--- config.mk ---
export PLATFORM = ihp-sg13g2
export DESIGN_NAME = if_id_stage
export DESIGN_NICKNAME = d
export VERILOG_FILES = /design/src/rtl/if_id_stage.sv
export SDC_FILE = /design/constraint.sdc
export NUM_CORES = 1
export LEC_CHECK = 0
export BUFFER_PORTS_ARGS = -buffer_cell sg13g2_buf_2
export CORE_UTILIZATION = 30
export CTS_BUF_LIST = sg13g2_buf_8
export DETAILED_ROUTE_END_ITERATION = 12
export PLACE_DENSITY = 0.48
export SLEW_MARGIN = 20
export SYNTH_ARGS = -nofsm -noshare
export SYNTH_HDL_FRONTEND = slang
export SYNTH_SLANG_ARGS = --single-unit
--- constraint.sdc ---
create_clock -name clk -period 3.3 [get_ports clk]
set_input_delay 0.66 -clock clk [delete_from_list [all_inputs] [get_ports clk]]
set_output_delay 0.66 -clock clk [all_outputs]
set_load 0.01 [all_outputs]
--- src/rtl/if_id_stage.sv ---
// ---------------------------------------------------------------------------
// if_id_stage : fetch-to-decode register with an in-order skid FIFO that
//               absorbs instruction-memory responses arriving during StallD.
// Revision    : 1.0  initial release
// ---------------------------------------------------------------------------
`default_nettype none

module if_id_stage #(
  parameter int               WIDTH = 32,
  parameter int               DEPTH = 2,
  parameter logic [WIDTH-1:0] NOP   = WIDTH'(32'h00000013)
) (
  input  logic                       clk,
  input  logic                       rst,
  input  logic [WIDTH-1:0]           PCF,
  input  logic [WIDTH-1:0]           PCPlus4F,
  input  logic [WIDTH-1:0]           InstrF,
  input  logic                       fetch_valid,
  output logic                       fetch_ready,
  input  logic                       StallD,
  input  logic                       FlushD,
  output logic [WIDTH-1:0]           InstrD,
  output logic [WIDTH-1:0]           PCD,
  output logic [WIDTH-1:0]           PCPlus4D,
  output logic                       ValidD,
  output logic [$clog2(DEPTH):0]     fifo_count
);

  localparam int PW = $clog2(DEPTH);
  localparam int CW = PW + 1;

  logic [WIDTH-1:0] instr_mem [DEPTH];
  logic [WIDTH-1:0] pc_mem    [DEPTH];
  logic [WIDTH-1:0] pc4_mem   [DEPTH];

  logic [PW-1:0]    rd_ptr_q, rd_ptr_d;
  logic [PW-1:0]    wr_ptr_q, wr_ptr_d;
  logic [CW-1:0]    count_q,  count_d;
  logic [WIDTH-1:0] instr_q,  instr_d;
  logic [WIDTH-1:0] pc_q,     pc_d;
  logic [WIDTH-1:0] pc4_q,    pc4_d;
  logic             valid_q,  valid_d;

  logic             ready;
  logic             accept;
  logic             push;
  logic             pop;

  // Readiness comes from registered occupancy only, keeping fetch timing clean.
  assign ready  = (count_q < CW'(DEPTH));
  assign accept = fetch_valid & ready;

  always_comb begin
    rd_ptr_d = rd_ptr_q;
    wr_ptr_d = wr_ptr_q;
    count_d  = count_q;
    instr_d  = instr_q;
    pc_d     = pc_q;
    pc4_d    = pc4_q;
    valid_d  = valid_q;
    push     = 1'b0;
    pop      = 1'b0;

    if (FlushD) begin
      rd_ptr_d = '0;
      wr_ptr_d = '0;
      count_d  = '0;
      instr_d  = NOP;
      pc_d     = '0;
      pc4_d    = '0;
      valid_d  = 1'b0;
    end else if (!StallD) begin
      if (count_q != '0) begin
        // Buffered entries always drain ahead of a new bypass.
        instr_d = instr_mem[rd_ptr_q];
        pc_d    = pc_mem[rd_ptr_q];
        pc4_d   = pc4_mem[rd_ptr_q];
        valid_d = 1'b1;
        pop     = 1'b1;
        push    = accept;
      end else if (accept) begin
        instr_d = InstrF;
        pc_d    = PCF;
        pc4_d   = PCPlus4F;
        valid_d = 1'b1;
      end else begin
        instr_d = NOP;
        pc_d    = '0;
        pc4_d   = '0;
        valid_d = 1'b0;
      end
    end else begin
      push = accept;
    end

    if (!FlushD) begin
      if (push) wr_ptr_d = wr_ptr_q + PW'(1);
      if (pop)  rd_ptr_d = rd_ptr_q + PW'(1);
      count_d = count_q + CW'(push) - CW'(pop);
    end
  end

  always_ff @(posedge clk) begin
    if (rst) begin
      rd_ptr_q <= '0;
      wr_ptr_q <= '0;
      count_q  <= '0;
      instr_q  <= NOP;
      pc_q     <= '0;
      pc4_q    <= '0;
      valid_q  <= 1'b0;
    end else begin
      rd_ptr_q <= rd_ptr_d;
      wr_ptr_q <= wr_ptr_d;
      count_q  <= count_d;
      instr_q  <= instr_d;
      pc_q     <= pc_d;
      pc4_q    <= pc4_d;
      valid_q  <= valid_d;
    end
  end

  // Storage is only read through valid pointers, so it carries no reset.
  always_ff @(posedge clk) begin
    if (push) begin
      instr_mem[wr_ptr_q] <= InstrF;
      pc_mem[wr_ptr_q]    <= PCF;
      pc4_mem[wr_ptr_q]   <= PCPlus4F;
    end
  end

  assign fetch_ready = ready;
  assign InstrD      = instr_q;
  assign PCD         = pc_q;
  assign PCPlus4D    = pc4_q;
  assign ValidD      = valid_q;
  assign fifo_count  = count_q;

endmodule

`default_nettype wire

-- Word level (Yosys, flattened, before mapping)
Memory sizes are Yosys's and may differ from the RTL's. A register that Yosys moved wholly into a read port is not among the register bits.
Cells that the tools add are included.
- output and inout port bits: 100
- memories kept: 3
- RAM bits: 192
- input bits: 101
- flip-flop bits (word level): 101
- word-level logic and storage cells: 43
- memory list (memory ; depth ; width ; rd ports ; clocked after Yosys merged registers in ; wr ports ; line ; source):
    instr_mem ; 2 ; 32 ; 1 ; 1 ; 1 ; 32 ; logic [WIDTH-1:0] instr_mem [DEPTH];
    pc4_mem ; 2 ; 32 ; 1 ; 1 ; 1 ; 34 ; logic [WIDTH-1:0] pc4_mem [DEPTH];
    pc_mem ; 2 ; 32 ; 1 ; 1 ; 1 ; 33 ; logic [WIDTH-1:0] pc_mem [DEPTH];
- reductions and logical operators: 2
- mux-type cells: 25
- bitwise operators: 1
- $add $sub $neg: 4
- $lt $le $gt $ge: 1
- operators by type and width (operator ; count):
    32-bit 2-to-1 mux ; 6
    1-bit 2-to-1 mux ; 19
    1-bit adder, second input constant ; 2
    2-bit by 1-bit adder with 2-bit output ; 1
    2-bit less-than comparator, second input constant ; 1
    2-bit nonzero test ; 1
    2-bit OR reduction ; 1
    2-bit by 1-bit subtractor with 2-bit output ; 1
    1-bit bitwise AND ; 1

-- Logic depth before layout (Yosys ltp)
Gate-level depths: netlist of the first run.
- word-level depth: 7
- gate-level depth with buffers: 7
- mapped depth without buffers: 3

-- Worst setup path before layout of the first run
OpenSTA, ideal clock, no wires.
- kind: input to register
- start point: in fetch_valid
- end point: mem instr_mem[0][10]
- data arrival time: 1.309 ns
- setup time: 0.118 ns
- data required time: 3.182 ns
- buffers on the path: 3
- setup slack: 1.873 ns
- stages: 6
- cell sequence: nand2b_2 > or4_1 > buf_8 > buf_16 > buf_16 > mux2_1
- word-level cells in the longest chain between the ends: 6
- RTL lines (what ; line ; source):
    start: declaration ; 18 ; input logic fetch_valid,
    1-bit bitwise AND * ; 51 ; assign accept = fetch_valid & ready;
    1-bit 2-to-1 mux ; 73 ; if (count_q != '0) begin
    1-bit 2-to-1 mux * ; 72 ; end else if (!StallD) begin
    1-bit 2-to-1 mux * ; 64 ; if (FlushD) begin
    1-bit 2-to-1 mux * ; 125 ; if (push) begin
    1-bit 2-to-1 mux (implied by the code) * ; 126 ; instr_mem[wr_ptr_q] <= InstrF;
    end: declaration ; 32 ;
Mark *: on every way between the ends. The rest lies on a longest branch, timed or not.

-- Worst setup path in the final report of the first run
- start point: in fetch_valid
- end point: reg pc_q[9], in the netlist PCD[9]
- word-level cells in the longest chain between the ends: 3
- RTL lines (what ; line ; source):
    1-bit bitwise AND ; 51 ;
    32-bit 2-to-1 mux ; 81 ; end else if (accept) begin
    32-bit 2-to-1 mux ; 73 ;
    end signal: assignment ; 117 ; pc_q <= pc_d;
    end: declaration ; 40 ; logic [WIDTH-1:0] pc_q, pc_d;
Every way passes these cells.
A chain may end at the register's enable or synchronous reset.

==> results of run 1 <==
[synthesized netlist by cell type (2+ instances only)]
master / n / area share [%]
o21ai_1: 5 / 0.18
nor2b_1: 191 / 6.9
buf_2: 14 / 0.50
mux2_1: 285 / 21
or2_1: 2 / 0.072
buf_1: 62 / 1.8
buf_16: 7 / 1.3
a21oi_1: 6 / 0.22
a21o_1: 4 / 0.20
dfrbpq_1: 293 / 57
buf_4: 3 / 0.17
buf_8: 16 / 1.5
nor2_1: 6 / 0.17
inv_1: 3 / 0.065
nor3_1: 95 / 3.4
a221oi_1: 97 / 5.6
or3_1: 2 / 0.10
[cell type report]
type	count	area [µm²]
clock buffer	49	1160
timing repair buffer	348	2950
tie	293	2130
inverter	3	16.3
fill	5251	53000
multi-input combinational	699	9490
sequential	293	14400
clock inverter	2	12.7
[logic make-up (layout without fill, tap and decap cells)]
group,count (synthesis),in the layout,synth area share (%)
buffers and inverters,105,402,5.29
XOR/XNOR,1,1,0.0576
other,1,293,0.0288
AO/OA/AOI/OAI,113,113,6.23
multiplexers,285,285,20.5
AND/OR/NAND/NOR,300,300,10.9
flip-flops,293,293,57.0
[power by group through the flow]
stage | combinational (mW) | clock [mW] | sequential, mW
4_1_cts | 0.854 | 2.08 | 5.62
3_5_place_dp | 0.844 | 0 | 5.67
3_3_place_gp | 0.842 | 0 | 5.66
5_1_grt | 0.942 | 2.22 | 5.65
2_1_floorplan | 0.627 | 0 | 5.62
6_report | 0.842 | 2.02 | 5.61
[per-stage QoR]
step	area (µm²)	cells	power (mW)	hold slack [ns]	setup WS [ns]
4_1_cts	30100	1687	8.55	0.299	1.35
3_5_place_dp	28900	1636	6.51	0.289	1.00
2_1_floorplan	27300	1390	6.24	0.297	1.87
3_3_place_gp	28900	1636	6.50	0.289	1.02
6_report	30100	1687	8.48	0.297	1.43
5_1_grt	30100	1687	8.82	0.317	1.25
[critical path, stage by stage]
cell      delay [ns]
buf_2           0.08
nor2b_1         0.60
buf_2           0.26
buf_1           0.19
a221oi_1        0.12
nor3_1          0.12
[registers in the layout, summed over array words and instances, names as in the netlist]
signal      cells
InstrD         32
wr_ptr_q        1
fifo_count      2
instr_mem      64
PCPlus4D       32
rd_ptr_q        1
pc4_mem        64
pc_mem         64
PCD            32
ValidD          1
[per-layer routing]
metal | GRT usage [%] | up-vias | part of all wire [%] | routed length [µm]
Metal5 | 0 | - | 0 | 0
Metal4 | 0.0482 | 0 | 0.52 | 265
Metal3 | 11.4 | 48 | 49 | 25200
Metal2 | 14.1 | 4242 | 50 | 25700
Metal1 | - | 5107 | - | -
[worst paths after layout]
check,start,to,slack [ns],cells past startpoint
max,fetch_valid,PCD[9],1.43,6
min,PCPlus4D[25],PCPlus4D[25],0.30,2
max reg2reg,fifo_count[1],PCD[9],1.53,6
min reg2reg,PCPlus4D[25],PCPlus4D[25],0.30,2
==> flow_metrics.tcl, run 1 <==
set metrics [dict create \
    synthFlopType "dfrbpq_1" \
    grt_pass1_wl_um 77700 \
    wire_per_inst_um 30.3 \
    clkPwrFrac_pct 23.9 \
    drv_fanout 0 \
    switching_share_pct 16.9 \
    period_needed_ns 1.87 \
    synth_seq_cells 293 \
    fmax_ghz 0.534 \
    utilization_pct 36.2 \
    start_util_pct 30.3 \
    worst-setup-path-type "in2reg" \
    vdd_drop_max_v 0.00416 \
    via_per_inst 5.57 \
    path_max_fanout 8 \
    drc_errors 0 \
    cts.path.max_buffers 3 \
    die_y_um 325 \
    worstMarginPinSlew_ns 0.745 \
    htree_num_levels 3 \
    cts_root_buf "buf_8" \
    grt_max_degree 9 \
    p_switching_mw 1.43 \
    totalWireLength_um 51200 \
    fin_setup_tns_ns 0 \
    diodes 0 \
    run_status "complete, no violations" \
    final-hold-violation-count 0 \
    maxSlewViolCount 0 \
    grt_overflow 0 \
    portBuffers 200 \
    leakage_nw 3460 \
    setup-violations-final 0 \
    first_pass_iters 4 \
    pwr-share-comb_pct 9.9 \
    cts_setup_buffers 0 \
    routabilityCongestion 0.508 \
    antenna_found_initial 0 \
    end_kind "flip-flop" \
    clkSinkCount 293 \
    cts-resized-gates 0 \
    rsz0062_at_grt "no" \
    core_area_um2 83200 \
    cp-start-kind "input port" \
    relSlewSlack_pct 70.3 \
    io-pin-count 201 \
    yosysWarnings 1 \
    drive_above_1_share_pct 15.7 \
    pwr-share-seq_pct 66.2 \
    syn2layout_area_growth_pct 19.6 \
    max_cap_viol_count 0 \
    syn_inst 1098 \
    drt-initial-drc-count 340 \
    track_usage_pct 6.34 \
    netlist_area_um2 25200 \
    dpl.hpwl_um 39300 \
    skew_ns 0.00952 \
    grt_pass1_vias 10700 \
    syn_area_per_cell_um2 22.9 \
    ys_seq_area_share_pct 57.0 \
    fin_nets 1785 \
    cts_buffers 46 \
    vias 9397 \
    dieArea_um2 105000 \
    hold_path.class "reg2reg" \
    required_ns 3.47 \
    ys_types 24 \
    ant_nets 0 \
    worstPathArrival_ns 2.04 \
    clk_pin_slew_ns 0.03 \
    die_w_um 325 \
    row_count 76 \
    insertion_delay_ns 0.31 \
    powerDensity_nw_per_um2 282 \
    cts_tree "built" \
    hold_buffers 0 \
    n_tap_cell 0 \
    p_int_mw 7.05 \
    timing.final.crit_share_pct 56.7 \
    final_cell_mix "dfrbpq_1 (293), tiehi (293), mux2_1 (285)" \
]
Power figures use the tool's default switching activity.
==> inputs of run 2 (changes only) <==
--- a/config.mk
+++ b/config.mk
@@ -5,11 +5,12 @@
 export SDC_FILE = /design/constraint.sdc
 export NUM_CORES = 1
 export LEC_CHECK = 0
+export ABC_AREA = 1
 export BUFFER_PORTS_ARGS = -buffer_cell sg13g2_buf_2
 export CORE_UTILIZATION = 30
 export CTS_BUF_LIST = sg13g2_buf_8
 export DETAILED_ROUTE_END_ITERATION = 12
-export PLACE_DENSITY = 0.48
+export PLACE_DENSITY = 0.5
 export SLEW_MARGIN = 20
 export SYNTH_ARGS = -nofsm -noshare
 export SYNTH_HDL_FRONTEND = slang
==> constraint.sdc (replaced) <==
create_clock -name clk -period 1.7 [get_ports clk]
set_input_delay 0.34 -clock clk [delete_from_list [all_inputs] [get_ports clk]]
set_output_delay 0.34 -clock clk [all_outputs]
set_load 0.01 [all_outputs]
==> run 2 against run 1 <==
Net effect:
- setup slack worse by 1.0 ns
- largest cell class unchanged
- synthesized area is 2.9% lower
- critical endpoint is now PCD[4]
- sequential share of layout area hardly changed
- hold slack worse by 0.12 ns
- final cell count is 27% higher
- largest power group unchanged
- clock skew is 0.0012 ns lower
- synthesized cell count is 37% higher
- highest routed layer unchanged
- via count is 18% higher
- first-iteration DRC count is 2.1% lower
- flip-flop and latch count stayed put
- design area hardly changed
==> flow_metrics.tcl, run 2 <==
set metrics [dict create \
    syn2layout_area_growth_pct 23.1 \
    wire_per_inst_um 23.9 \
    ys_seq_area_share_pct 58.7 \
    skew_ns 0.00831 \
    hold_path.class "in2reg" \
    finalNonFillerCells 2145 \
    dpl_worst_slack_ns 0.214 \
    nFillCells 5268 \
    htree_num_levels 3 \
    cp_num_buf_inv 3 \
    required_ns 1.87 \
    syn_inst 1509 \
    grt_overflow 0 \
    grt_pass1_wl_um 77900 \
    netlist_area_um2 24500 \
    fmax_ghz 0.758 \
    worstPathArrival_ns 1.49 \
    drive_above_1_share_pct 13.7 \
    die_w_um 321 \
    maxSlewViolCount 0 \
    ys_types 18 \
    synth_area_leaders "dfrbpq_1 (59%), o21ai_1 (14%), nand2_1 (9.0%), inv_1 (4.4%), a22oi_1 (4.1%)" \
    ant_nets 0 \
    r2r_end "PCD[4]" \
    p_int_mw 13.2 \
    insertion_delay_ns 0.30 \
    yosys-top-cells-count "o21ai_1 (380), nand2_1 (304), dfrbpq_1 (293)" \
    setup_slack_ns 0.381 \
    drc_errors 0 \
    cts_tree "built" \
    yosysWarnings 1 \
    routabilityCongestion 0.518 \
    multiInputGateArea_um2 7760 \
    cts-resized-gates 0 \
    critical_path.top_delay_family "buffers and inverters" \
    drt-initial-drc-count 333 \
    io-pin-count 201 \
    powerDensity_nw_per_um2 533 \
    holdPathEnd "rd_ptr_q" \
    cts_root_buf "buf_8" \
    synth_seq_cells 293 \
    totalWireLength_um 51200 \
    path_max_fanout 8 \
    die_y_um 321 \
    r2r_start "fifo_count[0]" \
    antenna_found_initial 0 \
    vdd_drop_max_v 0.0107 \
    largestRegisters "instr_mem x64, pc4_mem x64, pc_mem x64" \
    cts.path.max_buffers 3 \
    hold_buffers 0 \
    p_switching_mw 2.89 \
    pwr-share-comb_pct 8.5 \
    start_util_pct 30.3 \
    fin_nets 2242 \
    cp_slowest_cell "dfrbpq_1" \
    leakage_nw 3280 \
    seq_area_um2 14400 \
    switching_share_pct 18.0 \
    clk_pin_slew_ns 0.03 \
    cp-start-kind "flip-flop" \
    synth.most_common_cell "o21ai_1" \
    pwr-share-seq_pct 67.1 \
    syn_area_per_cell_um2 16.2 \
    synth_top_area_share_pct 58.7 \
    timing.final.crit_share_pct 77.6 \
    cpPeakStageDelay_ns 0.23 \
    p_total_mw 16.1 \
    diodes 0 \
    synthFlopType "dfrbpq_1" \
    track_usage_pct 6.48 \
    cts_buffers 46 \
    end_kind "flip-flop" \
    run_status "complete, no violations" \
    dieArea_um2 103000 \
    core_area_um2 80800 \
    r2r_setup_slack_ns 0.38 \
    grt_max_degree 9 \
    period_needed_ns 1.32 \
    min_from "rst" \
    worst-setup-path-type "reg2reg" \
    n_tap_cell 0 \
    via_per_inst 5.17 \
    dpl.hpwl_um 40300 \
    synth_top_cell_by_area "dfrbpq_1" \
    row_count 75 \
    placed_cells 2093 \
    grt_pass1_vias 11800 \
    clkSinkCount 293 \
    vias 11100 \
    final-hold-violation-count 0 \
    fin_setup_tns_ns 0 \
    path_cells "nor2_1, inv_2, buf_1, buf_1, a22oi_1, a21oi_1" \
    clkPwrFrac_pct 24.4 \
    worstMarginPinSlew_ns 0.232 \
    relSlewSlack_pct 90.7 \
    min_path_cells 2 \
    ff2ff_path_depth 6 \
    setup-violations-final 0 \
    drv_fanout 0 \
    max_cap_viol_count 0 \
    portBuffers 200 \
    cts_setup_buffers 0 \
    crit_top_cell "buf_1" \
    final_common_cell "o21ai_1" \
    rsz0062_at_grt "no" \
    final_cell_mix "o21ai_1 (380), nand2_1 (304), dfrbpq_1 (293), tiehi (293), buf_2 (219)" \
    first_pass_iters 4 \
]
run 2: per-stage QoR:
stage | util (%) | hold slack [ns] | cell area [µm²]
global placement | 35.8 | 0.277 | 28900
finish | 37.2 | 0.182 | 30100
CTS | 37.2 | 0.140 | 30100
floorplan | - | 0.267 | 26600
detailed placement | 35.8 | 0.280 | 28900
global route | 37.2 | 0.131 | 30100
run 2: worst max-delay path by stage:
stage | cells after the start | to | start
2_1_floorplan | 7 | pc4_mem[0][10] | StallD
3_3_place_gp | 9 | pc4_mem[1][25] | StallD
3_5_place_dp | 8 | instr_mem[1][29] | StallD
4_1_cts | 6 | PCD[18] | fifo_count[0]
5_1_grt | 6 | PCD[22] | fifo_count[0]
6_report | 6 | PCD[4] | fifo_count[0]
run 2: power groups by stage:
stage               sequential, mW  clock [mW]  combinational [mW]
floorplan                     10.8           0               0.902
global placement              10.9           0                1.34
detailed placement            10.9           0                1.36
CTS                           10.8        4.03                1.37
global route                  10.8        4.29                1.57
finish                        10.8        3.92                1.37
run 2: cell type report:
class                   count  share of cell area, %
tie cells                 293                   7.06
flip-flops and latches    293                   47.7
clock buffers              49                   3.84
repair buffers            410                   12.0
clock inverters             3                 0.0542
inverters                 199                   3.61
multi-input cells         898                   25.8
run 2: logic make-up (layout without fill, tap and decap cells):
kind of cell / count (synthesis) / in the layout / share of synthesized area (%)
AOI/OAI and AO/OA: 570 / 570 / 21.8
buffers and inverters: 317 / 661 / 9.55
DFF: 293 / 293 / 58.7
other: 1 / 293 / 0.0297
and+or+nand+nor: 328 / 328 / 9.91
run 2: routing by layer:
metal,GRT usage (%),vias up,routed length (µm)
Metal5,0,-,0
Metal4,0,0,257
Metal3,11.9,43,25200
Metal2,14.2,4836,25700
Metal1,-,6217,-
==> inputs of run 3 (changes only) <==
==> constraint.sdc (replaced) <==
create_clock -name clk -period 1.16 [get_ports clk]
set_input_delay 0.232 -clock clk [delete_from_list [all_inputs] [get_ports clk]]
set_output_delay 0.232 -clock clk [all_outputs]
set_load 0.01 [all_outputs]
==> run 3 against run 2 <==
Net effect:
- register-to-register slack worse by 0.34 ns
- final cell count grew 1.6%
- flip-flop and latch count is the same
- sequential power rose by 46%
- largest power group unchanged
- highest routed layer unchanged
==> flow_metrics.tcl, run 3 (same netlist as run 2, synthesis figures left out) <==
set metrics [dict create \
    run_status "complete, no violations" \
    row_count 75 \
    pwr-share-comb_pct 9.4 \
    track_usage_pct 6.55 \
    dpl_worst_slack_ns -0.463 \
    pwr-share-seq_pct 66.4 \
    grt_pass1_vias 12000 \
    setup_slack_ns 0.0327 \
    die_y_um 321 \
    powerDensity_nw_per_um2 738 \
    cts_root_buf "buf_8" \
    syn2layout_area_growth_pct 31.6 \
    clk_pin_slew_ns 0.04 \
    clkPwrFrac_pct 24.2 \
    final_common_cell "o21ai_1" \
    dieArea_um2 103000 \
    switching_share_pct 18.0 \
    routabilityCongestion 0.518 \
    drive_above_1_share_pct 18.9 \
    insertion_delay_ns 0.30 \
    ant_nets 0 \
    worst-setup-path-type "in2reg" \
    cts_buffers 46 \
    n_tap_cell 0 \
    htree_num_levels 3 \
    cts_tree "built" \
    via_per_inst 5.22 \
    leakage_nw 3210 \
    grt_pass1_wl_um 79200 \
    final-hold-violation-count 0 \
    end_kind "flip-flop" \
    placed_cell_area_um2 30300 \
    dr_wl_metal4_um 177 \
    diodes 0 \
    cp-start-kind "input port" \
    fin_setup_tns_ns 0 \
    grt_overflow 0 \
    hold_buffers 0 \
    cts.path.max_buffers 3 \
    die_w_um 321 \
    start_util_pct 30.3 \
    drt-initial-drc-count 406 \
    wl_metal3_um 25700 \
    setup-violations-final 0 \
    wire_per_inst_um 24.0 \
    worstMarginPinSlew_ns 0.216 \
    final_area_um2 32200 \
    worstPathArrival_ns 1.30 \
    required_ns 1.33 \
    period_needed_ns 1.13 \
    drc_errors 0 \
    rsz0062_at_grt "yes" \
    antenna_found_initial 0 \
    utilization_pct 39.8 \
    first_pass_iters 4 \
    wl_metal2_um 26500 \
    totalWireLength_um 52400 \
    p_switching_mw 4.27 \
    path_max_fanout 8 \
    drv_fanout 0 \
    timing.final.crit_share_pct 97.2 \
    portBuffers 200 \
    relSlewSlack_pct 91.4 \
    grt_max_degree 9 \
    final_cell_mix "o21ai_1 (380), nand2_1 (303), tiehi (293)" \
    max_cap_viol_count 0 \
    dpl.hpwl_um 40900 \
    core_area_um2 80800 \
    fmax_ghz 0.887 \
    largestRegisters "instr_mem x64, pc4_mem x64, pc_mem x64" \
    maxSlewViolCount 0 \
    vias 11400 \
    p_total_mw 23.8 \
    fin_nets 2277 \
    clkSinkCount 293 \
    io-pin-count 201 \
    p_int_mw 19.5 \
    skew_ns 0.00860 \
    vdd_drop_max_v 0.0178 \
    hold_path.class "in2reg" \
]
-- run 3: critical path: stages --
cell and delay (ns):
buf_2 0.07, buf_2 0.13, inv_1 0.12, buf_16 0.10, buf_2 0.21, buf_1 0.18, buf_1 0.12, o21ai_1 0.06
a21oi_1 0.07
-- run 3: power groups by stage --
stage / clock network, mW / logic [mW] / registers (mW)
3_3_place_gp: 0 / 2.11 / 15.9
3_5_place_dp: 0 / 2.15 / 15.9
4_1_cts: 5.93 / 2.16 / 15.8
6_report: 5.75 / 2.23 / 15.8
5_1_grt: 6.32 / 2.53 / 15.9
2_1_floorplan: 0 / 1.32 / 15.8
-- run 3: cell type report --
class,count,area (µm²)
sequential,293,14400
multi-input combinational,898,7770
inverter,199,1090
clock buffer,49,1160
fill,5106,48600
timing repair buffer,445,5680
clock inverter,3,16.3
tie,293,2130
-- run 3: through the flow --
step | std cells | hold slack (ns)
6_report | 2180 | 0.0952
5_1_grt | 2180 | 0.0296
4_1_cts | 2173 | 0.0434
3_5_place_dp | 2121 | 0.280
3_3_place_gp | 2118 | 0.276
2_1_floorplan | 1801 | 0.267
-- run 3: final timing paths --
check	from	end	slack [ns]	depth (start not counted)
max	StallD	PCD[27]	0.03	9
max reg2reg	fifo_count[1]	pc_mem[1][15]	0.04	9
min reg2reg	pc4_mem[0][10]	pc4_mem[0][10]	0.28	2
min	rst	rd_ptr_q	0.1	2
-- run 3: layer usage --
metal / global-route usage (%) / up-vias / part of all wire [%]
Metal3: 12.0 / 57 / 49
Metal2: 14.3 / 5026 / 51
Metal5: 0 / - / 0
Metal1: - / 6288 / -
Metal4: 0 / 0 / 0.34
-- run 3: timing repair --
item | in CTS | in global routing
setup buffers | 0 | 7
gates resized for setup | 2 | 55
endpoints found under the setup margin | 37 | 98
gates cloned | 0 | 0
pin swaps | 0 | 22
